==> src/rtl/pwm_pkg.sv <==
// Shared types, widths and saturating duty arithmetic for the PWM duty controller.
package pwm_pkg;

    localparam int unsigned DUTY_W   = 8;
    localparam int unsigned PERIOD_W = 24;

    localparam logic [DUTY_W-1:0] DUTY_MAX = 8'd100;

    typedef enum logic [1:0] {
        ST_MANUAL = 2'd0,
        ST_RISE   = 2'd1,
        ST_FALL   = 2'd2
    } state_e;

    // Add with clamp at DUTY_MAX; the 9-bit sum cannot wrap for 8-bit operands.
    function automatic logic [DUTY_W-1:0] duty_add_sat(input logic [DUTY_W-1:0] duty,
                                                       input logic [DUTY_W-1:0] step);
        logic [DUTY_W:0] sum;
        sum = {1'b0, duty} + {1'b0, step};
        if (sum > {1'b0, DUTY_MAX}) begin
            return DUTY_MAX;
        end
        return sum[DUTY_W-1:0];
    endfunction

    // Subtract with clamp at zero; the extra top bit is the borrow.
    function automatic logic [DUTY_W-1:0] duty_sub_sat(input logic [DUTY_W-1:0] duty,
                                                       input logic [DUTY_W-1:0] step);
        logic [DUTY_W:0] diff;
        diff = {1'b0, duty} - {1'b0, step};
        if (diff[DUTY_W]) begin
            return '0;
        end
        return diff[DUTY_W-1:0];
    endfunction

endpackage

==> src/rtl/key_debounce.sv <==
// Synchroniser plus debouncer for one active-low push-button.
// Key_Level is the accepted (debounced) level; Key_Press pulses for one cycle as the
// accepted level falls. A key already held when reset is released produces no press
// until it has been released and pressed again.
module key_debounce
    import pwm_pkg::*;
#(
    parameter int unsigned DB_CYCLES = 1_000_000
) (
    input  logic CLK,
    input  logic RST,
    input  logic Key_In,
    output logic Key_Level,
    output logic Key_Press
);

    localparam int unsigned        CNT_W    = (DB_CYCLES > 1) ? $clog2(DB_CYCLES) : 1;
    localparam logic [CNT_W-1:0]   CNT_LAST = CNT_W'(DB_CYCLES - 1);

    logic             sync1_q, sync2_q;
    logic             level_q, level_d;
    logic             armed_q, armed_d;
    logic [1:0]       settle_q;
    logic [CNT_W-1:0] cnt_q, cnt_d;

    // Debounce counter, level flip and arming decision.
    always_comb begin
        cnt_d   = '0;
        level_d = level_q;
        armed_d = armed_q;
        if (sync2_q != level_q) begin
            if (cnt_q == CNT_LAST) begin
                level_d = sync2_q;
            end else begin
                cnt_d = cnt_q + CNT_W'(1);
            end
        end
        // settle_q[1] marks that sync2_q now reflects the real pin, not the reset value.
        if (settle_q[1] && sync2_q && level_q) begin
            armed_d = 1'b1;
        end
    end

    // Synchroniser, debounce state and post-reset arming.
    always_ff @(posedge CLK) begin
        if (RST) begin
            sync1_q  <= 1'b1;
            sync2_q  <= 1'b1;
            level_q  <= 1'b1;
            cnt_q    <= '0;
            armed_q  <= 1'b0;
            settle_q <= 2'b00;
        end else begin
            sync1_q  <= Key_In;
            sync2_q  <= sync1_q;
            level_q  <= level_d;
            cnt_q    <= cnt_d;
            armed_q  <= armed_d;
            settle_q <= {settle_q[0], 1'b1};
        end
    end

    assign Key_Level = level_q;
    assign Key_Press = armed_q & level_q & ~level_d;

endmodule

==> src/rtl/pwm_duty_ctrl.sv <==
// Turns three raw keys into Duty / Count_P for the PWM generator.
// MANUAL steps Duty with Up/Down; RISE/FALL ramp Duty between 0 and 100 autonomously.
module pwm_duty_ctrl
    import pwm_pkg::*;
#(
    parameter int unsigned DB_CYCLES    = 1_000_000,
    parameter int unsigned STEP         = 10,
    parameter int unsigned DUTY_INIT    = 50,
    parameter int unsigned BREATHE_TICK = 500_000,
    // 100 * PERIOD_CYC must fit the generator's 24-bit product, so at most 167_772.
    parameter int unsigned PERIOD_CYC   = 50_000
) (
    input  logic                CLK,
    input  logic                RST,
    input  logic                Key_Up,
    input  logic                Key_Down,
    input  logic                Key_Mode,
    output logic [DUTY_W-1:0]   Duty,
    output logic [PERIOD_W-1:0] Count_P,
    output logic                Mode,
    output logic                Duty_Upd
);

    localparam int unsigned       TICK_W    = (BREATHE_TICK > 1) ? $clog2(BREATHE_TICK) : 1;
    localparam logic [TICK_W-1:0] TICK_LAST = TICK_W'(BREATHE_TICK - 1);
    localparam logic [DUTY_W-1:0] STEP_D    = DUTY_W'(STEP);
    localparam logic [DUTY_W-1:0] INIT_D    = DUTY_W'(DUTY_INIT);

    logic              up_ev, down_ev, mode_ev;
    logic [2:0]        unused_key_level;

    state_e            state_q, state_d;
    logic [DUTY_W-1:0] duty_q, duty_d, duty_prev_q;
    logic [TICK_W-1:0] tick_q, tick_d;
    logic              mode_q, upd_q;

    key_debounce #(.DB_CYCLES(DB_CYCLES)) u_key_up (
        .CLK       (CLK),
        .RST       (RST),
        .Key_In    (Key_Up),
        .Key_Level (unused_key_level[0]),
        .Key_Press (up_ev)
    );

    key_debounce #(.DB_CYCLES(DB_CYCLES)) u_key_down (
        .CLK       (CLK),
        .RST       (RST),
        .Key_In    (Key_Down),
        .Key_Level (unused_key_level[1]),
        .Key_Press (down_ev)
    );

    key_debounce #(.DB_CYCLES(DB_CYCLES)) u_key_mode (
        .CLK       (CLK),
        .RST       (RST),
        .Key_In    (Key_Mode),
        .Key_Level (unused_key_level[2]),
        .Key_Press (mode_ev)
    );

    // Next state, next duty and breathe tick; the tick counter idles at zero in MANUAL.
    always_comb begin
        state_d = state_q;
        duty_d  = duty_q;
        tick_d  = '0;
        unique case (state_q)
            ST_MANUAL: begin
                if (mode_ev) begin
                    state_d = (duty_q >= DUTY_MAX) ? ST_FALL : ST_RISE;
                end else if (up_ev && !down_ev) begin
                    duty_d = duty_add_sat(duty_q, STEP_D);
                end else if (down_ev && !up_ev) begin
                    duty_d = duty_sub_sat(duty_q, STEP_D);
                end
            end
            ST_RISE: begin
                // A mode press wins over a tick wrap in the same cycle.
                if (mode_ev) begin
                    state_d = ST_MANUAL;
                end else if (tick_q == TICK_LAST) begin
                    duty_d = duty_add_sat(duty_q, 8'd1);
                    if (duty_d == DUTY_MAX) begin
                        state_d = ST_FALL;
                    end
                end else begin
                    tick_d = tick_q + TICK_W'(1);
                end
            end
            ST_FALL: begin
                if (mode_ev) begin
                    state_d = ST_MANUAL;
                end else if (tick_q == TICK_LAST) begin
                    duty_d = duty_sub_sat(duty_q, 8'd1);
                    if (duty_d == '0) begin
                        state_d = ST_RISE;
                    end
                end else begin
                    tick_d = tick_q + TICK_W'(1);
                end
            end
            default: begin
                state_d = ST_MANUAL;
            end
        endcase
    end

    // State, duty and indicator registers; Duty_Upd compares against last cycle's Duty.
    always_ff @(posedge CLK) begin
        if (RST) begin
            state_q     <= ST_MANUAL;
            duty_q      <= INIT_D;
            tick_q      <= '0;
            mode_q      <= 1'b0;
            duty_prev_q <= INIT_D;
            upd_q       <= 1'b0;
        end else begin
            state_q     <= state_d;
            duty_q      <= duty_d;
            tick_q      <= tick_d;
            mode_q      <= (state_d != ST_MANUAL);
            duty_prev_q <= duty_q;
            upd_q       <= (duty_q != duty_prev_q);
        end
    end

    assign Duty     = duty_q;
    assign Count_P  = PERIOD_W'(PERIOD_CYC);
    assign Mode     = mode_q;
    assign Duty_Upd = upd_q;

endmodule
==> config.mk <==
export PLATFORM = ihp-sg13g2
export DESIGN_NAME = pwm_duty_ctrl
export DESIGN_NICKNAME = d
export VERILOG_FILES = /design/src/rtl/pwm_pkg.sv /design/src/rtl/key_debounce.sv /design/src/rtl/pwm_duty_ctrl.sv
export SDC_FILE = /design/constraint.sdc
export NUM_CORES = 1
export LEC_CHECK = 0
export BUFFER_PORTS_ARGS = -buffer_cell sg13g2_buf_2
export CORE_MARGIN = 22
export CORE_UTILIZATION = 55
export CTS_CLUSTER_SIZE = 7
export DETAILED_ROUTE_END_ITERATION = 16
export PLACE_DENSITY = 0.86
export SLEW_MARGIN = 20
export SYNTH_ARGS = -nofsm -noshare
export SYNTH_HDL_FRONTEND = slang
export SYNTH_SLANG_ARGS = --single-unit
==> constraint.sdc <==
create_clock -name CLK -period 3.2 [get_ports CLK]
set_input_delay 0.48 -clock CLK [delete_from_list [all_inputs] [get_ports CLK]]
set_output_delay 0.48 -clock CLK [all_outputs]
set_load 0.02 [all_outputs]
==> ihp-sg13g2_excerpts/config.mk <==
# From ihp-sg13g2/config.mk (excerpt)
# A value set with ?= is a default, which the design's own settings replace.
export DONT_USE_CELLS += \
sg13g2_lgcp_1 \
sg13g2_sighold \
sg13g2_slgcp_1 \
sg13g2_dfrbp_2
export IO_PLACER_V ?= Metal2
export IO_PLACER_H ?= Metal3
export CORE_MARGIN ?= 17.5
export PLACE_DENSITY ?= 0.65
export MIN_ROUTING_LAYER    ?= Metal2
export MAX_ROUTING_LAYER    ?= Metal5
==> ihp-sg13g2_excerpts/tech.lef <==
# From ihp-sg13g2/lef/sg13g2_tech.lef (excerpt)
LAYER Metal1
  TYPE ROUTING ;
  DIRECTION HORIZONTAL ;
  PITCH 0.42 ;
  WIDTH 0.16 ;
END Metal1
LAYER Metal2
  TYPE ROUTING ;
  DIRECTION VERTICAL ;
  PITCH 0.48 ;
  WIDTH 0.20 ;
END Metal2
LAYER Metal3
  TYPE ROUTING ;
  DIRECTION HORIZONTAL ;
  PITCH 0.42 ;
  WIDTH 0.20 ;
END Metal3
LAYER Metal4
  TYPE ROUTING ;
  DIRECTION VERTICAL ;
  PITCH 0.48 ;
  WIDTH 0.20 ;
END Metal4
LAYER Metal5
  TYPE ROUTING ;
  DIRECTION HORIZONTAL ;
  PITCH 0.42 ;
  WIDTH 0.20 ;
END Metal5
# From ihp-sg13g2/lef/sg13g2_stdcell.lef (excerpt)
SITE CoreSite
  CLASS CORE ;
  SIZE 0.48 BY 3.78 ;
END CoreSite
==> ihp-sg13g2_excerpts/setRC.tcl <==
# From ihp-sg13g2/setRC.tcl (excerpt)
# kohm/um and pF/um, for estimates until the routed wires are extracted.
set_layer_rc -layer Metal2 -resistance 2.53519E-03 -capacitance 1.69121E-04
set_layer_rc -layer Metal3 -resistance 1.54329E-03 -capacitance 1.82832E-04
set_layer_rc -layer Metal4 -resistance 6.31424E-04 -capacitance 1.66454E-04
set_layer_rc -layer Metal5 -resistance 6.84051E-04 -capacitance 8.57431E-05
set_wire_rc -signal -resistance 2.07259E-03 -capacitance 1.73072E-04
set_wire_rc -clock -resistance 2.48603E-03 -capacitance 1.44812E-04
==> ihp-sg13g2_excerpts/cells.lib <==
/* An excerpt, not the whole library; the values are those that the flow read. Cells: for some kinds
   of gate, the type with the most total area after synthesis (run 1). Some cells of the worst setup
   path after synthesis (run 1) are included. Some of that path's arcs have their delay table, with
   only the index points near the path's slews and loads. Where several tables fit an arc's edges,
   the slowest sets its delay; tables that set no delay on this path are left out. The other tables
   are samples, cut to their first index points. Other cells, attributes and tables are omitted. */
/* ihp-sg13g2/lib/sg13g2_stdcell_typ_1p20V_25C.lib */
library (sg13g2_stdcell_typ_1p20V_25C) {
  delay_model : table_lookup;
  capacitive_load_unit (1,pf);
  leakage_power_unit : "1pW";
  time_unit : "1ns";
  voltage_unit : "1V";
  nom_temperature : 25;
  nom_voltage : 1.2;
  operating_conditions (sg13g2_stdcell_typ_1p20V_25C) {
    process : 1;
    temperature : 25;
    voltage : 1.2;
  }
  power_lut_template (POWER_7x7ds1) {
    variable_1 : input_transition_time;
    variable_2 : total_output_net_capacitance;
  }
  lu_table_template (TIMING_DELAY_7x7ds1) {
    variable_1 : input_net_transition;
    variable_2 : total_output_net_capacitance;
  }
  power_lut_template (passive_POWER_7x1ds1) {
    variable_1 : input_transition_time;
  }
  cell (sg13g2_and3_1) {
    area : 12.7008;
    pin (X) {
      direction : "output";
      function : "(A*B*C)";
      timing () {
        related_pin : "B";
        timing_sense : positive_unate;
        timing_type : combinational;
        cell_rise (TIMING_DELAY_7x7ds1) {
          index_1 ("0.0186, 0.0966, 0.174");
          index_2 ("0.001, 0.0234");
          values ( \
            "0.0991048, 0.174572", \
            "0.129781, 0.205969", \
            "0.152556, 0.230409" \
          );
        }
      }
    }
    pin (A) {
      direction : "input";
      capacitance : 0.00253572;
      rise_capacitance : 0.0025286;
      fall_capacitance : 0.00254283;
    }
    pin (B) {
      direction : "input";
      capacitance : 0.00251441;
      rise_capacitance : 0.00255653;
      fall_capacitance : 0.00247229;
    }
    pin (C) {
      direction : "input";
      capacitance : 0.00252248;
      rise_capacitance : 0.00257661;
      fall_capacitance : 0.00246835;
    }
  }
  cell (sg13g2_buf_1) {
    area : 7.2576;
    cell_leakage_power : 110.317;
    pin (X) {
      direction : "output";
      function : "A";
    }
    pin (A) {
      direction : "input";
      capacitance : 0.00226339;
      rise_capacitance : 0.00229273;
      fall_capacitance : 0.00223405;
    }
  }
  cell (sg13g2_dfrbpq_1) {
    area : 48.9888;
    cell_leakage_power : 510.516;
    pin (Q) {
      direction : "output";
      function : "IQ";
      timing () {
        related_pin : "CLK";
        timing_sense : non_unate;
        timing_type : rising_edge;
        cell_rise (TIMING_DELAY_7x7ds1) {
          index_1 ("0.0186, 0.0966, 0.174");
          index_2 ("0.001, 0.0234, 0.039");
          values ( \
            "0.156312, 0.221556, 0.264872", \
            "0.193883, 0.259702, 0.303134", \
            "0.219552, 0.28525, 0.328671" \
          );
        }
      }
    }
    pin (CLK) {
      direction : "input";
      capacitance : 0.00276968;
      rise_capacitance : 0.00296935;
      fall_capacitance : 0.00253673;
      internal_power () {
        rise_power (passive_POWER_7x1ds1) {
          index_1 ("0.0186, 0.0966");
          values ( \
            "0.0110468, 0.0106605" \
          );
        }
      }
    }
    pin (D) {
      direction : "input";
      capacitance : 0.00141962;
      rise_capacitance : 0.00140953;
      fall_capacitance : 0.00142972;
    }
    pin (RESET_B) {
      direction : "input";
      capacitance : 0.00508666;
      rise_capacitance : 0.00509659;
      fall_capacitance : 0.00507838;
    }
    ff (IQ,IQN) {
      clear : "RESET_B'";
      clocked_on : "CLK";
      next_state : "D";
    }
  }
  cell (sg13g2_nand4_1) {
    area : 10.8864;
    pin (Y) {
      direction : "output";
      function : "!(A*B*C*D)";
      timing () {
        related_pin : "B";
        timing_sense : negative_unate;
        timing_type : combinational;
        cell_fall (TIMING_DELAY_7x7ds1) {
          index_1 ("0.0186, 0.0966, 0.174");
          index_2 ("0.001, 0.0234, 0.039");
          values ( \
            "0.0712232, 0.249198, 0.371532", \
            "0.0971045, 0.281225, 0.404159", \
            "0.115536, 0.311595, 0.435433" \
          );
        }
      }
    }
    pin (A) {
      direction : "input";
      capacitance : 0.00287103;
      rise_capacitance : 0.00290247;
      fall_capacitance : 0.00283958;
    }
    pin (B) {
      direction : "input";
      capacitance : 0.00301034;
      rise_capacitance : 0.00310698;
      fall_capacitance : 0.00291369;
    }
    pin (C) {
      direction : "input";
      capacitance : 0.00302907;
      rise_capacitance : 0.00313842;
      fall_capacitance : 0.00291972;
    }
    pin (D) {
      direction : "input";
      capacitance : 0.00299934;
      rise_capacitance : 0.00312127;
      fall_capacitance : 0.00287742;
    }
  }
  cell (sg13g2_nor2_1) {
    area : 7.2576;
    cell_leakage_power : 82.9235;
    pin (Y) {
      direction : "output";
      function : "!(A+B)";
      timing () {
        related_pin : "B";
        timing_sense : negative_unate;
        timing_type : combinational;
        cell_rise (TIMING_DELAY_7x7ds1) {
          index_1 ("0.0186, 0.0966, 0.174");
          index_2 ("0.001, 0.0234");
          values ( \
            "0.0354437, 0.167884", \
            "0.0583183, 0.203188", \
            "0.0706742, 0.236449" \
          );
        }
      }
      internal_power () {
        related_pin : "B";
        rise_power (POWER_7x7ds1) {
          index_1 ("0.0186, 0.0966");
          index_2 ("0.001, 0.0234, 0.039");
          values ( \
            "0.00214703, 0.00254861, 0.00255102", \
            "0.00206685, 0.00230515, 0.00233929" \
          );
        }
      }
    }
    pin (A) {
      direction : "input";
      capacitance : 0.00304068;
      rise_capacitance : 0.00301218;
      fall_capacitance : 0.00306918;
    }
    pin (B) {
      direction : "input";
      capacitance : 0.00291906;
      rise_capacitance : 0.00299277;
      fall_capacitance : 0.00284534;
    }
  }
  cell (sg13g2_xor2_1) {
    area : 14.5152;
    cell_leakage_power : 184.817;
    pin (X) {
      direction : "output";
      function : "(A^B)";
      timing () {
        related_pin : "B";
        timing_sense : positive_unate;
        timing_type : combinational;
        when : "!A";
        cell_fall (TIMING_DELAY_7x7ds1) {
          index_1 ("0.0966, 0.174");
          index_2 ("0.001, 0.0234");
          values ( \
            "0.112178, 0.174534", \
            "0.133433, 0.197358" \
          );
        }
      }
    }
    pin (A) {
      direction : "input";
      capacitance : 0.00574527;
      rise_capacitance : 0.00581365;
      fall_capacitance : 0.00567688;
    }
    pin (B) {
      direction : "input";
      capacitance : 0.00513561;
      rise_capacitance : 0.00521677;
      fall_capacitance : 0.00505445;
    }
  }
}
* Word-level counts from Yosys, hierarchy flattened
Cells that the tools add are included.
Cells by class: add/sub/neg operators 8, $mul 0, divide/modulo/power cells 0, $lt $le $gt $ge 3, equality and inequality tests 17, shift operators 0, muxes and demuxes 57, bitwise logic cells 13, reductions and logical operators 20
Operators by type and width (number):
- $mux W8 | 21
- $add A20 B1 Y20 const B | 3
- $eq A20 B20 Y1 const B | 3
- $mux W1 | 26
- $pmux W8 S3 | 1
- $add A19 B1 Y19 const B | 1
- $eq A19 B19 Y1 const B | 1
- $gt A9 B7 Y1 const B | 2
- $mux W2 | 8
- $ne A2 B2 Y1 const B | 5
- $add A8 B1 Y9 const B | 1
- $add A8 B4 Y9 const B | 1
- $reduce_or A3 Y1 | 3
- $sub A8 B1 Y9 const B | 1
- $sub A8 B4 Y9 const B | 1
- $eq A8 B7 Y1 const B | 1
- $ge A8 B7 Y1 const B | 1
- $logic_and A1 B1 Y1 | 8
- $logic_not A8 Y1 | 1
- $ne A8 B8 Y1 | 1
- $not A1 Y1 | 7
- $reduce_and A7 Y1 | 1
- $and A1 B1 Y1 | 6
- $pmux W2 S3 | 1
- 10 further kinds | 13
Storage, ports and cells: register bits 117, bits in latches 0, memory bits (writable) 0, bits in read-only memories 0, input bits 5, output and inout port bits 34, logic and storage cells 145, memories kept 0

* Longest topological paths before layout
Gate-level depths: netlist (run 1).
depth after elaboration 17, mapped depth 11, gate-level depth less buffers 8

* Modules after synthesis
A second synthesis (run 1) with hierarchy kept.
Unflattened totals: cells, all modules 695, area, all modules 11746.2 µm²
Modules (own cells, without submodules):
- key_debounce | instances 3, cells each 116, area an instance 2289.8 µm², seq. area each 1273.7 µm²
- pwm_duty_ctrl | instances 1, cells each 347, area an instance 4876.9 µm², seq. area each 1910.6 µm²

* Worst setup path before layout (run 1)
Ideal clock, no wire load.
path type register to register, start point register u_key_down.cnt_q[0], end point register u_key_down.cnt_q[19], setup time 0.122 ns, data arrival time 1.510 ns, data required time 3.078 ns, slack 1.568 ns, cell stages (with the launch flop) 12, path buffers 3, clock period less this slack 1.632 ns, cells stage by stage dfrbpq_1 > nand4_1 > nor3_2 > and3_1 > buf_2 > and3_1 > buf_2 > and4_1 > buf_2 > nand4_1 > xor2_1 > nor2_1
Between the ends: word-level cells in the longest chain between the ends 2, elaborated cells between the ends (all ways) 3, those cells by class add/sub (1); eq/ne (1); reduce/logical (1)
RTL lines:
- start, declared | RTL line key_debounce.sv:24 | logic [CNT_W-1:0] cnt_q, cnt_d;
- start signal, assigned | RTL line key_debounce.sv:57 | cnt_q <= cnt_d;
- branches (longest 2 deep; another with $add A20 B1 Y20)
Several ways; the timed one is not identified. A chain may end at the register's enable or synchronous reset.

* Final worst setup path (run 1)
start point register u_key_up.cnt_q[0], end point register duty_q[5] (netlist: Duty[5])
Between the ends: word-level cells in the longest chain between the ends 9, elaborated cells between the ends (all ways) 13, those cells by class eq/ne (2); mux (5); bitwise (2); reduce/logical (4)
RTL lines:
- start, declared | RTL line key_debounce.sv:24
- start signal, assigned | RTL line key_debounce.sv:57
- $eq A20 B20 Y1 (*) | RTL line key_debounce.sv:32 | if (cnt_q == CNT_LAST) begin
- $mux W1 (*) | RTL line key_debounce.sv:32
- $mux W1 (*) | RTL line key_debounce.sv:31 | if (sync2_q != level_q) begin
- $not A1 Y1 (*) | RTL line key_debounce.sv:64 | assign Key_Press = armed_q & level_q & ~level_d;
- $and A1 B1 Y1 (*) | RTL line key_debounce.sv:64
- $logic_not A1 Y1 / $logic_and A1 B1 Y1 (equally long branches) | RTL line pwm_duty_ctrl.sv:72, pwm_duty_ctrl.sv:70
- $logic_and A1 B1 Y1 / $mux W8 (equally long branches) | RTL line pwm_duty_ctrl.sv:72, pwm_duty_ctrl.sv:70
- $ne A3 B3 Y1 (no line) / $mux W8 (equally long branches)
- $reduce_and A7 Y1 (no line) / $pmux W8 S3 (equally long branches)
- end signal, assigned | RTL line pwm_duty_ctrl.sv:118 | duty_q <= duty_d;
- end, declared | RTL line pwm_duty_ctrl.sv:33 | logic [DUTY_W-1:0] duty_q, duty_d, duty_prev_q;
Mark *: on every way between the ends. The rest lies on a longest branch, timed or not. The select of a mux whose other input is x is not followed.

* The excerpt's cells in the synthesized netlist (run 1)
Instances and area:
- dfrbpq_1 | number 113, area 5535.7 µm²
- nor2_1 | number 113, area 820.1 µm²
- xor2_1 | number 45, area 653.2 µm²
- buf_1 | number 56, area 406.4 µm²
- nand4_1 | number 17, area 185.1 µm²
- and3_1 | number 5, area 63.5 µm²
- types not in the excerpt (30) | number 340, area 3429.1 µm²
- total | number 689, area 11093.1 µm²

* Worst setup path after synthesis (run 1), arc by arc
Ideal clock, no wire load.
Launch: path type register to register, launch clock arrival 0.0000 ns
Arc by arc:
- dfrbpq_1 | timing arc CLK->Q, edges rise->rise, slew at the input 0.0000 ns, load capacitance 0.0174 pF, cell delay 0.1951 ns
- nand4_1 | timing arc B->Y, edges rise->fall, slew at the input 0.0802 ns, load capacitance 0.0133 pF, cell delay 0.1922 ns
- nor3_2 | timing arc C->Y, edges fall->rise, slew at the input 0.1826 ns, load capacitance 0.0166 pF, cell delay 0.1638 ns
- and3_1 | timing arc C->X, edges rise->rise, slew at the input 0.1581 ns, load capacitance 0.0027 pF, cell delay 0.1542 ns
- buf_2 | timing arc A->X, edges rise->rise, slew at the input 0.0327 ns, load capacitance 0.0139 pF, cell delay 0.0826 ns
- and3_1 | timing arc B->X, edges rise->rise, slew at the input 0.0404 ns, load capacitance 0.0027 pF, cell delay 0.1133 ns
- buf_2 | timing arc A->X, edges rise->rise, slew at the input 0.0316 ns, load capacitance 0.0139 pF, cell delay 0.0820 ns
- and4_1 | timing arc D->X, edges rise->rise, slew at the input 0.0404 ns, load capacitance 0.0027 pF, cell delay 0.1536 ns
- buf_2 | timing arc A->X, edges rise->rise, slew at the input 0.0381 ns, load capacitance 0.0136 pF, cell delay 0.0848 ns
- nand4_1 | timing arc D->Y, edges rise->fall, slew at the input 0.0402 ns, load capacitance 0.0050 pF, cell delay 0.1225 ns
- xor2_1 | timing arc B->X, edges fall->fall, slew at the input 0.0994 ns, load capacitance 0.0028 pF, cell delay 0.1181 ns
- nor2_1 | timing arc B->Y, edges fall->rise, slew at the input 0.0523 ns, load capacitance 0.0014 pF, cell delay 0.0478 ns
End of the path: data arrival time 1.5102 ns, data required time 3.0778 ns, slack 1.5676 ns

==> results of run 1 <==
-- metrics by stage --
| stage | util | cell area (sq um) |
|---|---|---|
| after detailed placement | 0.6011 | 11900 |
| after CTS | 0.6812 | 13490 |
| after global placement | 0.6011 | 11900 |
| after floorplan | - | 12070 |
| after global routing | 0.6812 | 13490 |
| final | 0.6812 | 13490 |
-- worst max-delay path by stage --
| stage | end | slack [ns] | cells after the start |
|---|---|---|---|
| 2_1_floorplan | u_key_down.cnt_q[19] | 1.57 | 11 |
| 3_3_place_gp | Duty[5] | 1.34 | 9 |
| 3_5_place_dp | Duty[5] | 1.26 | 9 |
| 4_1_cts | Duty[5] | 1.23 | 9 |
| 5_1_grt | Duty[5] | 1.07 | 9 |
| 6_report | Duty[5] | 1.24 | 9 |
-- power by group through the flow --
stage | Clock [uW] | Sequential [uW] | Combinational (uW)
global route | 2170 | 1900 | 53.0
global placement | 0 | 1920 | 41.1
finish | 2060 | 1900 | 45.4
CTS | 2080 | 1900 | 41.7
floorplan | 0 | 1920 | 41.1
detailed placement | 0 | 1920 | 41.5
-- worst max-delay path: stages (launching register included) --
cell and delay (ns):
sg13g2_dfrbpq_1 0.24, sg13g2_nand4_1 0.20, sg13g2_or2_1 0.16, sg13g2_nor4_1 0.31, sg13g2_nand2_2 0.22, sg13g2_buf_1 0.21
sg13g2_mux2_1 0.16, sg13g2_or2_1 0.10, sg13g2_a221oi_1 0.14, sg13g2_o21ai_1 0.09
-- synthesized netlist by cell type, types with 2 or more instances --
library cell,instances,area [sq um]
sg13g2_nand2b_1,8,72.58
sg13g2_nand3_1,27,244.9
sg13g2_buf_2,7,63.50
sg13g2_mux2_1,5,90.72
sg13g2_nand3b_1,6,76.20
sg13g2_a22oi_1,4,43.39
sg13g2_nor2_1,113,820.1
sg13g2_nand2_2,2,21.77
sg13g2_a21o_1,7,88.91
sg13g2_or3_1,2,25.40
sg13g2_inv_1,20,108.9
sg13g2_nand4_1,17,185.1
sg13g2_and2_1,20,181.4
sg13g2_and3_1,5,63.50
sg13g2_buf_1,56,406.4
sg13g2_nor3_2,2,32.66
sg13g2_nand2_1,53,384.7
sg13g2_nor4_1,11,119.8
sg13g2_nor3_1,12,108.9
sg13g2_xor2_1,45,653.2
sg13g2_xnor2_1,44,638.7
sg13g2_o21ai_1,22,199.6
sg13g2_dfrbpq_1,113,5536
sg13g2_nor2b_1,15,136.1
sg13g2_nor2_2,2,21.77
sg13g2_a221oi_1,6,87.09
sg13g2_or4_1,3,43.55
sg13g2_a21oi_1,28,254.0
sg13g2_and4_1,9,130.6
sg13g2_or2_1,19,172.4
-- logic make-up after synthesis --
kind of cell	count (synthesis)	synth area share
xor gates and xnor gates	89	0.1165
muxes	5	0.008178
AOI/OAI and AO/OA	67	0.06067
buffers and inverters	84	0.05348
DFF	113	0.4990
and+or+nand+nor	329	0.2609
other	2	0.001308
-- area by class of cell --
class | instances | area, sq um | area share
Timing Repair Buffer | 40 | 315.7 | 0.02340
Sequential cell | 113 | 5536 | 0.4104
Tie cell | 137 | 994.3 | 0.07371
Clock inverter | 15 | 81.65 | 0.006052
Multi-Input combinational cell | 490 | 4950 | 0.3669
Inverter | 20 | 108.9 | 0.008070
Clock buffer | 49 | 1504 | 0.1115
-- layer usage --
metal | routed length, microns | up-vias
Metal2 | 9626 | 2074
Metal1 | - | 2551
Metal4 | 667 | 2
Metal3 | 7414 | 146
Metal5 | 7 | -
-- registers in the layout, summed over array words and instances, names as in the netlist, 2 cells and up --
signal            flops
u_key_down.cnt_q     20
u_key_mode.cnt_q     20
u_key_up.cnt_q       20
tick_q               19
Duty                  8
duty_prev_q           8
state_q               2
==> insert_results.sql, run 1 <==
INSERT INTO impl_metrics (metric_group, metric, value, unit) VALUES
('status', 'run_status', 'complete, but fails checks', ''),
('status', 'failed_checks', 'max-fanout violations', ''),
('power_and_ir_drop', 'power.switching', '612.4', 'uW'),
('cts', 'postCtsHoldBufs', '0', ''),
('cts', 'clock_tree.htree_level_count', '5', ''),
('sta', 'timing.clock.skew', '0.007582', 'ns'),
('hold_path', 'worstHoldStart', 'u_key_up.settle_q[0]', ''),
('layout', 'final_cells', '864', ''),
('grt', 'globalRoutemetal3Util', '0.1086', ''),
('layout', 'finish.net_count', '856', ''),
('sta', 'final-setup-viol-count', '0', ''),
('synth', 'netlist_instances', '689', ''),
('sta', 'drv_fanout', '1', ''),
('hold_path', 'hold_path_depth', '1', ''),
('worst_setup_path', 'r2r-start', 'u_key_up.cnt_q[0]', ''),
('power_and_ir_drop', 'ir_drop', '0.009342', 'V'),
('synth', 'ys_types', '36', ''),
('sta', 'layout_min_cycle_time', '1.957', 'ns'),
('detailed_routing', 'wl_per_cell', '20.50', 'microns'),
('power_and_ir_drop', 'power_frac_seq', '0.474', ''),
('detailed_routing', 'num_vias', '4773', ''),
('hold_path', 'worstHoldPathType', 'reg -> reg', ''),
('detailed_routing', 'routed_wirelength', '17.72', 'mm'),
('sta', 'timing.fmax', '510.9', 'MHz'),
('cts', 'cts_setup_buffers', '0', ''),
('synth', 'postSynthAreaPerCell', '16.10', 'sq um'),
('die', 'full_die_area', '34600', 'sq um'),
('cts', 'clock-sinks', '113', ''),
('grt', 'globalRoutemetal4Util', '0', ''),
('grt', 'groute.layer.metal2.usage', '0.1932', ''),
('cts', 'clk-insertion-delay-late', '0.36', 'ns'),
('worst_setup_path', 'crit_fanout', '8', ''),
('cts', 'post_cts_resize_count', '0', ''),
('synth', 'ys_dominant_reg_cell', 'sg13g2_dfrbpq_1', ''),
('worst_setup_path', 'register_to_register_setup_slack', '1.24', 'ns'),
('synth', 'synth-seq-cells', '113', ''),
('synth', 'mappedNetlistArea', '11090', 'sq um'),
('layout', 'area_growth', '21.61', '%'),
('run', 'timing.max_cap.violations', '0', ''),
('grt', 'grt_remaining_overflow', '0', ''),
('die', 'core.rowCount', '37', ''),
('layout', 'mostFrequentLayoutCells', 'sg13g2_tiehi, sg13g2_dfrbpq_1, sg13g2_nor2_1', ''),
('die', 'floorplan.core_area', '19800', 'sq um'),
('sta', 'setup_total_negative_slack', '0', 'ns'),
('detailed_routing', 'drt_drc_violations_left', '0', ''),
('worst_setup_path', 'timing_worst_setup_path_type', 'reg -> reg', ''),
('place', 'placement.io_buffers', '14', ''),
('grt', 'grt_first_pass_wirelength', '29.39', 'mm'),
('layout', 'layout_commonest_cell', 'sg13g2_tiehi', ''),
('sta', 'whs', '0.2669', 'ns'),
('layout', 'post_route_cells_drive_above_1_share', '0.08333', ''),
('grt', 'globalRouteTotalUtil', '0.07290', ''),
('cts', 'tritoncts.num_buffers', '49', ''),
('sta', 'tightest_slew', '0.3364', 'ns'),
('worst_setup_path', 'worst_ep_required_time', '3.43', 'ns'),
('sta', 'finalHoldViolations', '0', ''),
('layout', 'filler_cell_count', '929', ''),
('detailed_routing', 'drt_iter0_drc', '334', ''),
('worst_setup_path', 'worst_setup_path_start_kind', 'flip-flop', ''),
('grt', 'first_global_vias', '4822', ''),
('sta', 'max_slew_margin', '0.8659', ''),
('cts', 'ctsLongestPathBuffers', '3', ''),
('worst_setup_path', 'timing.critical_path.to_type', 'flip-flop', ''),
('cts', 'clk_transition_reported_paths', '0.02', 'ns'),
('die', 'fp.dieH', '186.0', 'microns'),
('worst_setup_path', 'timing.critical_path.arrival', '2.19', 'ns'),
('power_and_ir_drop', 'total_power_density_per_cell_area', '297.3', 'nW/um^2'),
('sta', 'timing_max_transition_violations_final', '0', ''),
('worst_setup_path', 'timing.reg2reg.worst_path_depth', '9', ''),
('worst_setup_path', 'setup.worst_path.start', 'u_key_up.cnt_q[0]', ''),
('hold_path', 'min_delay_worst_endpoint', 'u_key_mode.settle_q[1]', '');
Note: power is estimated with default switching activity, not from simulation.
==> inputs of run 2 (changes only) <==
--- a/config.mk
+++ b/config.mk
@@ -5,6 +5,7 @@
 export SDC_FILE = /design/constraint.sdc
 export NUM_CORES = 1
 export LEC_CHECK = 0
+export ABC_AREA = 1
 export BUFFER_PORTS_ARGS = -buffer_cell sg13g2_buf_2
 export CORE_MARGIN = 22
 export CORE_UTILIZATION = 55
==> constraint.sdc (replaced) <==
create_clock -name CLK -period 1.9 [get_ports CLK]
set_input_delay 0.285 -clock CLK [delete_from_list [all_inputs] [get_ports CLK]]
set_output_delay 0.285 -clock CLK [all_outputs]
set_load 0.02 [all_outputs]
==> run 2 against run 1 <==
- the run still ends with max-fanout violations unresolved
- wire length up 5.6%
- combinational power up 79%
- power up 69%
- via count up 8.9%
- clock-buffer cell count unchanged
- worst hold slack worse by 0.18 ns
==> insert_results.sql, run 2 <==
INSERT INTO impl_metrics (metric_group, metric, value, unit) VALUES
('status', 'run_status', 'complete, but fails checks', ''),
('status', 'failed_checks', 'max-fanout violations', ''),
('grt', 'grt_max_degree', '17', ''),
('synth', 'synth_area_leaders', 'sg13g2_dfrbpq_1, sg13g2_nor2_1, sg13g2_nor3_1', ''),
('hold_path', 'worstHoldPathType', 'in -> reg', ''),
('grt', 'antenna_found_initial', '0', ''),
('grt', 'first_global_vias', '4933', ''),
('layout', 'utilization', '0.7132', ''),
('cts', 'tritoncts.num_buffers', '49', ''),
('detailed_routing', 'postRouteAntennaNets', '0', ''),
('synth', 'ys_types', '30', ''),
('die', 'core.rowCount', '36', ''),
('cts', 'postCtsHoldBufs', '0', ''),
('cts', 'clock-sinks', '113', ''),
('grt', 'grt_first_pass_wirelength', '29.91', 'mm'),
('sta', 'timing.fmax', '560.3', 'MHz'),
('synth', 'ys_seq_area_frac', '0.5128', ''),
('power_and_ir_drop', 'internal_power', '5724', 'uW'),
('layout', 'filler_cell_count', '871', ''),
('die', 'tapCellCount', '0', ''),
('die', 'die_w', '184.1', 'microns'),
('worst_setup_path', 'critical_path.slowest_cell', 'sg13g2_dfrbpq_1', ''),
('die', 'initial_cell_density_of_the_core', '0.5680', ''),
('layout', 'area_growth', '25.56', '%'),
('worst_setup_path', 'path_buf_inv', '0', ''),
('layout', 'layout_commonest_cell', 'sg13g2_nor2_1', ''),
('power_and_ir_drop', 'power.share.combinational', '0.012', ''),
('worst_setup_path', 'timing_worst_setup_path_type', 'reg -> reg', ''),
('synth', 'synthTopCellsByCount', 'sg13g2_nor2_1, sg13g2_dfrbpq_1, sg13g2_inv_1', ''),
('place', 'detailed_placer_s_ending_hpwl', '13.05', 'mm'),
('sta', 'timing_max_transition_violations_final', '0', ''),
('worst_setup_path', 'timing.critical_path.arrival', '2.02', 'ns'),
('layout', 'final_design_area_no_fill', '13560', 'sq um'),
('detailed_routing', 'dr_wl_metal3', '7.052', 'mm'),
('synth', 'yosysWarningCount', '1', ''),
('worst_setup_path', 'timing.critical_path.to_type', 'flip-flop', ''),
('synth', 'synth_top_cell_area_share', '0.5128', ''),
('die', 'fp.dieH', '184.1', 'microns'),
('detailed_routing', 'route.detailed.vias_per_inst', '5.359', ''),
('worst_setup_path', 'crit_chain', 'nand2_1, nor3_2, nand4_1, nor3_2, nand3_1, nor3_2, nand3_1, nor2_2, nand3_1, nand2_1, nand2_1, nor2b_1', ''),
('run', 'timing.max_cap.violations', '0', ''),
('layout', 'mostFrequentLayoutCells', 'sg13g2_nor2_1, sg13g2_tiehi, sg13g2_inv_1', ''),
('layout', 'post_route_cells_drive_above_1_share', '0.1113', ''),
('die', 'floorplan.core_area', '19010', 'sq um'),
('power_and_ir_drop', 'total_power_density_per_cell_area', '501.5', 'nW/um^2'),
('sta', 'max_slew_margin', '0.8671', ''),
('cts', 'ctsLongestPathBuffers', '3', ''),
('place', 'postPlaceCellArea', '11760', 'sq um'),
('detailed_routing', 'drt_drc_violations_left', '0', ''),
('synth', 'netlist_instances', '754', ''),
('sta', 'finalHoldViolations', '0', ''),
('cts', 'cts_root_buf', 'sg13g2_buf_8', ''),
('cts', 'clk-insertion-delay-late', '0.36', 'ns'),
('worst_setup_path', 'crit_fanout', '4', ''),
('layout', 'layout_top_registers', 'u_key_down.cnt_q x20, u_key_mode.cnt_q x20, u_key_up.cnt_q x20', ''),
('power_and_ir_drop', 'power.switching', '1073', 'uW'),
('die', 'full_die_area', '33890', 'sq um'),
('sta', 'tightest_slew', '0.3332', 'ns'),
('detailed_routing', 'drt-pass1-iter-count', '5', ''),
('place', 'gp_congestion', '0.4879', ''),
('sta', 'drv_fanout', '1', ''),
('sta', 'layout_min_cycle_time', '1.785', 'ns'),
('sta', 'timing.clock.skew', '0.007987', 'ns'),
('cts', 'clock_tree.htree_level_count', '5', ''),
('detailed_routing', 'metal2_length', '10.74', 'mm'),
('grt', 'grt_remaining_overflow', '0', ''),
('layout', 'finish.net_count', '962', ''),
('detailed_routing', 'wl_per_cell', '19.29', 'microns'),
('synth', 'synth-seq-cells', '113', ''),
('layout', 'antenna_cells_inserted', '0', ''),
('worst_setup_path', 'critical_path_cell_count', '12', ''),
('detailed_routing', 'drt_iter0_drc', '231', ''),
('power_and_ir_drop', 'power.leakage', '0.4223', 'uW'),
('die', 'boundaryPins', '39', ''),
('worst_setup_path', 'worst_setup_path_start_kind', 'flip-flop', ''),
('synth', 'ys_dominant_reg_cell', 'sg13g2_dfrbpq_1', ''),
('worst_setup_path', 'worst_ep_required_time', '2.13', 'ns'),
('synth', 'postSynthAreaPerCell', '14.32', 'sq um'),
('detailed_routing', 'routed_wirelength', '18.72', 'mm'),
('hold_path', 'hold_path_depth', '2', ''),
('power_and_ir_drop', 'p_clk_frac', '0.517', ''),
('power_and_ir_drop', 'ir_drop', '0.01999', 'V'),
('worst_setup_path', 'max_stage_delay', '0.19', 'ns'),
('power_and_ir_drop', 'power.switching_fraction', '0.1578', ''),
('sta', 'timing.final.crit_share', '0.9394', ''),
('place', 'placement.io_buffers', '14', ''),
('power_and_ir_drop', 'power', '6798', 'uW'),
('detailed_routing', 'num_vias', '5198', ''),
('sta', 'final-setup-viol-count', '0', ''),
('cts', 'clk_transition_reported_paths', '0.03', 'ns'),
('synth', 'mappedNetlistArea', '10800', 'sq um'),
('synth', 'post-synth-top-count-cell', 'sg13g2_nor2_1', ''),
('worst_setup_path', 'timing.reg2reg.worst_path_depth', '12', ''),
('worst_setup_path', 'worst_path_dominant_cell_family', 'simple AND/OR/NAND/NOR gates', ''),
('cts', 'tritoncts', 'done', ''),
('grt', 'globalRouteTotalUtil', '0.07504', ''),
('detailed_routing', 'wl_metal4', '857', 'microns'),
('power_and_ir_drop', 'power_frac_seq', '0.471', ''),
('synth', 'synth_area_leader_cell', 'sg13g2_dfrbpq_1', '');
==> run 2: changes by cell type in the layout (fill, tap and decap cells not counted), moves of 11 or more <==
cell,previous run,this run
sg13g2_inv_1,35,118
sg13g2_nor3_1,12,73
sg13g2_xor2_1,45,6
sg13g2_xnor2_1,44,11
sg13g2_nand2_1,53,81
sg13g2_nor2_1,113,135
sg13g2_or2_1,19,0
sg13g2_buf_1,26,39
sg13g2_and2_1,20,8
sg13g2_nand3_1,27,38
sg13g2_nand4_1,17,6
==> run 2: power groups by stage <==
| stage | registers (uW) | logic [uW] | clock network [uW] |
|---|---|---|---|
| CTS | 3200 | 72.7 | 3530 |
| finish | 3200 | 81.4 | 3510 |
| global route | 3200 | 94.5 | 3670 |
| floorplan | 3230 | 70.6 | 0 |
| global placement | 3230 | 71.5 | 0 |
| detailed placement | 3230 | 72.2 | 0 |
==> run 2: routing by layer <==
layer	global-route usage	part of all wire
Metal2	0.2104	0.57
Metal3	0.1023	0.38
Metal4	0.0005338	0.046
Metal5	0	0.0032
==> run 2: cells by family after synthesis <==
kind of cell,count (synthesis),synth area share
flip-flops,113,0.5128
other,2,0.001345
AND/OR/NAND/NOR,416,0.3292
buffers and inverters,145,0.08151
AO/OA/AOI/OAI,61,0.05227
XOR/XNOR,17,0.02286
==> run 2: area by class of cell <==
class / count / area (sq um) / share of cell area
clock buffers: 49 / 1504 / 0.1110
clock inverters: 15 / 81.65 / 0.006023
inverters: 104 / 567.9 / 0.04190
multi-input cells: 494 / 4402 / 0.3247
flip-flops and latches: 113 / 5539 / 0.4086
tie cells: 137 / 994.3 / 0.07335
repair buffers: 58 / 466.3 / 0.03440
==> run 2: path summary, 6_finish.rpt <==
check	slack (ns)	startpoint	to
setup / recovery	0.12	u_key_up.cnt_q[0]	u_key_up.cnt_q[19]
hold / removal	0.09	Key_Mode	u_key_mode.sync1_q
setup reg to reg	0.12	u_key_up.cnt_q[0]	u_key_up.cnt_q[19]
hold reg to reg	0.26	u_key_up.settle_q[0]	u_key_mode.settle_q[1]
==> run 2: through the flow <==
stage / setup TNS (ns) / worst slack [ns] / hold WS [ns] / instances
after floorplan: 0 / 0.2764 / 0.2456 / 889
after global placement: 0 / 0.1741 / 0.2476 / 884
after detailed placement: 0 / 0.08706 / 0.2508 / 884
after CTS: 0 / 0.008896 / 0.07435 / 948
after global routing: -0.3160 / -0.06451 / 0.06619 / 970
final: 0 / 0.1151 / 0.08747 / 970
==> run 2: what timing repair did <==
| action | 4_1_cts | 5_1_grt |
|---|---|---|
| setup buffers | 0 | 22 |
| gates resized for setup | 0 | 9 |
| endpoints found under the setup margin | 0 | 19 |
==> inputs of run 3 (changes only) <==
--- a/config.mk
+++ b/config.mk
@@ -11,7 +11,7 @@
 export CORE_UTILIZATION = 55
 export CTS_CLUSTER_SIZE = 7
 export DETAILED_ROUTE_END_ITERATION = 16
-export PLACE_DENSITY = 0.86
+export PLACE_DENSITY = 0.78
 export SLEW_MARGIN = 20
 export SYNTH_ARGS = -nofsm -noshare
 export SYNTH_HDL_FRONTEND = slang
==> run 3 against run 2 <==
- power is 0.70% lower
- clock power fell by 1%
- largest power group unchanged
- the flow still finishes with violations (max-fanout violations)
- clock skew is 0.0028 ns lower
- via count up 1.2%
- first-iteration DRC count grew 12%
- highest routed layer is now Metal4
- global-route usage shrank 0.24 points
==> insert_results.sql, run 3 (synthesis results as in run 2) <==
INSERT INTO impl_metrics (metric_group, metric, value, unit) VALUES
('sta', 'setup_ws', '0.04151', 'ns'),
('status', 'failed_checks', 'max-fanout violations', ''),
('place', 'placement.io_buffers', '14', ''),
('power_and_ir_drop', 'power.share.combinational', '0.012', ''),
('grt', 'grt_max_degree', '17', ''),
('die', 'initial_cell_density_of_the_core', '0.5680', ''),
('grt', 'globalRouteTotalUtil', '0.07260', ''),
('die', 'die_w', '184.1', 'microns'),
('worst_setup_path', 'timing.critical_path.arrival', '2.10', 'ns'),
('layout', 'multi_input_comb_area', '4418', 'sq um'),
('detailed_routing', 'postRouteAntennaNets', '0', ''),
('worst_setup_path', 'worst_ep_required_time', '2.14', 'ns'),
('layout', 'layout_top_registers', 'u_key_down.cnt_q x20, u_key_mode.cnt_q x20, u_key_up.cnt_q x20', ''),
('layout', 'reg_area', '5539', 'sq um'),
('place', 'postPlaceCellArea', '11730', 'sq um'),
('power_and_ir_drop', 'p_clk_frac', '0.513', ''),
('run', 'timing.max_cap.violations', '0', ''),
('sta', 'timing_max_transition_violations_final', '0', ''),
('status', 'run_status', 'complete, but fails checks', ''),
('die', 'full_die_area', '33890', 'sq um'),
('detailed_routing', 'num_vias', '5258', ''),
('grt', 'antenna_found_initial', '0', ''),
('grt', 'grt_remaining_overflow', '0', ''),
('sta', 'finalHoldViolations', '0', ''),
('sta', 'final-setup-viol-count', '0', ''),
('sta', 'rsz0062_at_grt', 'true', ''),
('sta', 'tightest_slew', '0.2647', 'ns'),
('place', 'gp_congestion', '0.4963', ''),
('cts', 'tritoncts.num_buffers', '49', ''),
('die', 'tapCellCount', '0', ''),
('power_and_ir_drop', 'internal_power', '5724', 'uW'),
('place', 'detailed_placer_s_ending_hpwl', '13.35', 'mm'),
('detailed_routing', 'drt_iter0_drc', '259', ''),
('power_and_ir_drop', 'power.switching_fraction', '0.1520', ''),
('cts', 'clock_tree.htree_level_count', '5', ''),
('power_and_ir_drop', 'power_frac_seq', '0.475', ''),
('detailed_routing', 'drt_drc_violations_left', '0', ''),
('sta', 'timing.final.crit_share', '0.9782', ''),
('cts', 'ctsLongestPathBuffers', '3', ''),
('sta', 'layout_min_cycle_time', '1.858', 'ns'),
('layout', 'final_cells', '982', ''),
('place', 'dp_cells', '882', ''),
('sta', 'whs', '0.08253', 'ns'),
('layout', 'filler_cell_count', '888', ''),
('power_and_ir_drop', 'ir_drop', '0.007320', 'V'),
('cts', 'clk_transition_reported_paths', '0.02', 'ns'),
('cts', 'tritoncts', 'done', ''),
('worst_setup_path', 'timing_worst_setup_path_type', 'reg -> reg', ''),
('die', 'boundaryPins', '39', ''),
('worst_setup_path', 'crit_fanout', '4', ''),
('detailed_routing', 'drt-pass1-iter-count', '4', ''),
('power_and_ir_drop', 'power.switching', '1026', 'uW'),
('layout', 'mostFrequentLayoutCells', 'sg13g2_nor2_1, sg13g2_tiehi, sg13g2_inv_1', ''),
('power_and_ir_drop', 'power.leakage', '0.4151', 'uW'),
('sta', 'drv_fanout', '1', ''),
('place', 'detailedPlace.worstSlack', '0.03467', 'ns'),
('grt', 'grt_first_pass_wirelength', '29.29', 'mm'),
('detailed_routing', 'routed_wirelength', '18.20', 'mm'),
('detailed_routing', 'route.detailed.vias_per_inst', '5.354', ''),
('layout', 'post_route_cells_drive_above_1_share', '0.1110', ''),
('layout', 'final_design_area_no_fill', '13640', 'sq um'),
('sta', 'max_slew_margin', '0.8944', ''),
('cts', 'clk-insertion-delay-late', '0.36', 'ns'),
('sta', 'timing.fmax', '538.1', 'MHz'),
('layout', 'area_growth', '26.37', '%'),
('layout', 'finish.net_count', '974', ''),
('cts', 'cts_root_buf', 'sg13g2_buf_8', ''),
('layout', 'layout_commonest_cell', 'sg13g2_nor2_1', ''),
('hold_path', 'worstHoldPathType', 'in -> reg', ''),
('worst_setup_path', 'timing.critical_path.to_type', 'flip-flop', ''),
('power_and_ir_drop', 'total_power_density_per_cell_area', '494.8', 'nW/um^2'),
('cts', 'clock-sinks', '113', ''),
('layout', 'antenna_cells_inserted', '0', ''),
('cts', 'postCtsHoldBufs', '0', ''),
('grt', 'first_global_vias', '5070', ''),
('die', 'floorplan.core_area', '19010', 'sq um'),
('die', 'fp.dieH', '184.1', 'microns'),
('sta', 'setup_total_negative_slack', '0', 'ns'),
('worst_setup_path', 'worst_setup_path_start_kind', 'flip-flop', ''),
('detailed_routing', 'wl_per_cell', '18.53', 'microns'),
('die', 'core.rowCount', '36', ''),
('sta', 'timing.clock.skew', '0.005146', 'ns');
run 3: changes by cell type in the layout (fill, tap and decap cells not counted), moves of 2 or more:
cell | previous run | this run
sg13g2_buf_1 | 39 | 53
sg13g2_nand2_1 | 81 | 78
sg13g2_nand2_2 | 9 | 12
sg13g2_buf_4 | 2 | 0
sg13g2_nor3_1 | 73 | 71
sg13g2_nor3_2 | 9 | 11
run 3: final timing paths:
path	slack, ns	endpoint	depth (start not counted)	startpoint
min	0.08	u_key_down.sync1_q	2	Key_Down
max	0.04	u_key_up.cnt_q[19]	12	u_key_up.cnt_q[0]
min reg2reg	0.26	u_key_mode.settle_q[1]	1	u_key_up.settle_q[0]
max reg2reg	0.04	u_key_up.cnt_q[19]	12	u_key_up.cnt_q[0]
run 3: cell type report:
cell class,instances,area share
flip-flops and latches,113,0.4060
inverters,104,0.04149
multi-input cells,494,0.3238
clock inverters,15,0.005985
repair buffers,70,0.03950
tie cells,137,0.07288
clock buffers,49,0.1103
run 3: repair_timing:
item                       CTS  global route
setup buffers                0            36
gates resized for setup      0            13
setup endpoints to repair    0            24
run 3: metal layers:
layer | share of wire | GRT usage | wire [microns]
Metal5 | 0 | 0 | 0
Metal4 | 0.047 | 0.002802 | 856
Metal3 | 0.40 | 0.1078 | 7253
Metal2 | 0.55 | 0.1899 | 10090
run 3: critical path, stage by stage (launching register included):
cell	delay (ns)
sg13g2_dfrbpq_2	0.19
sg13g2_nand2_2	0.07
sg13g2_nor3_2	0.14
sg13g2_nand4_1	0.21
sg13g2_nor3_2	0.17
sg13g2_nand3_1	0.20
sg13g2_nor3_2	0.17
sg13g2_nand3_1	0.17
sg13g2_buf_2	0.12
sg13g2_nor3_2	0.12
sg13g2_nand3_1	0.11
sg13g2_nand2_1	0.04
sg13g2_nor2b_1	0.03
run 3: power by group through the flow:
stage                     clock network [uW]  registers [uW]  logic, uW
after floorplan                            0            3230       70.6
after global placement                     0            3230       70.7
after detailed placement                   0            3230       71.3
after CTS                               3510            3200       71.4
after global routing                    3640            3210       93.3
final                                   3460            3210       80.0
run 3: through the flow:
stage                       util  power (uW)
after floorplan                -        3297
after global placement    0.6173        3299
after detailed placement  0.6173        3300
after CTS                 0.7007        6785
after global routing      0.7177        6936
final                     0.7177        6750
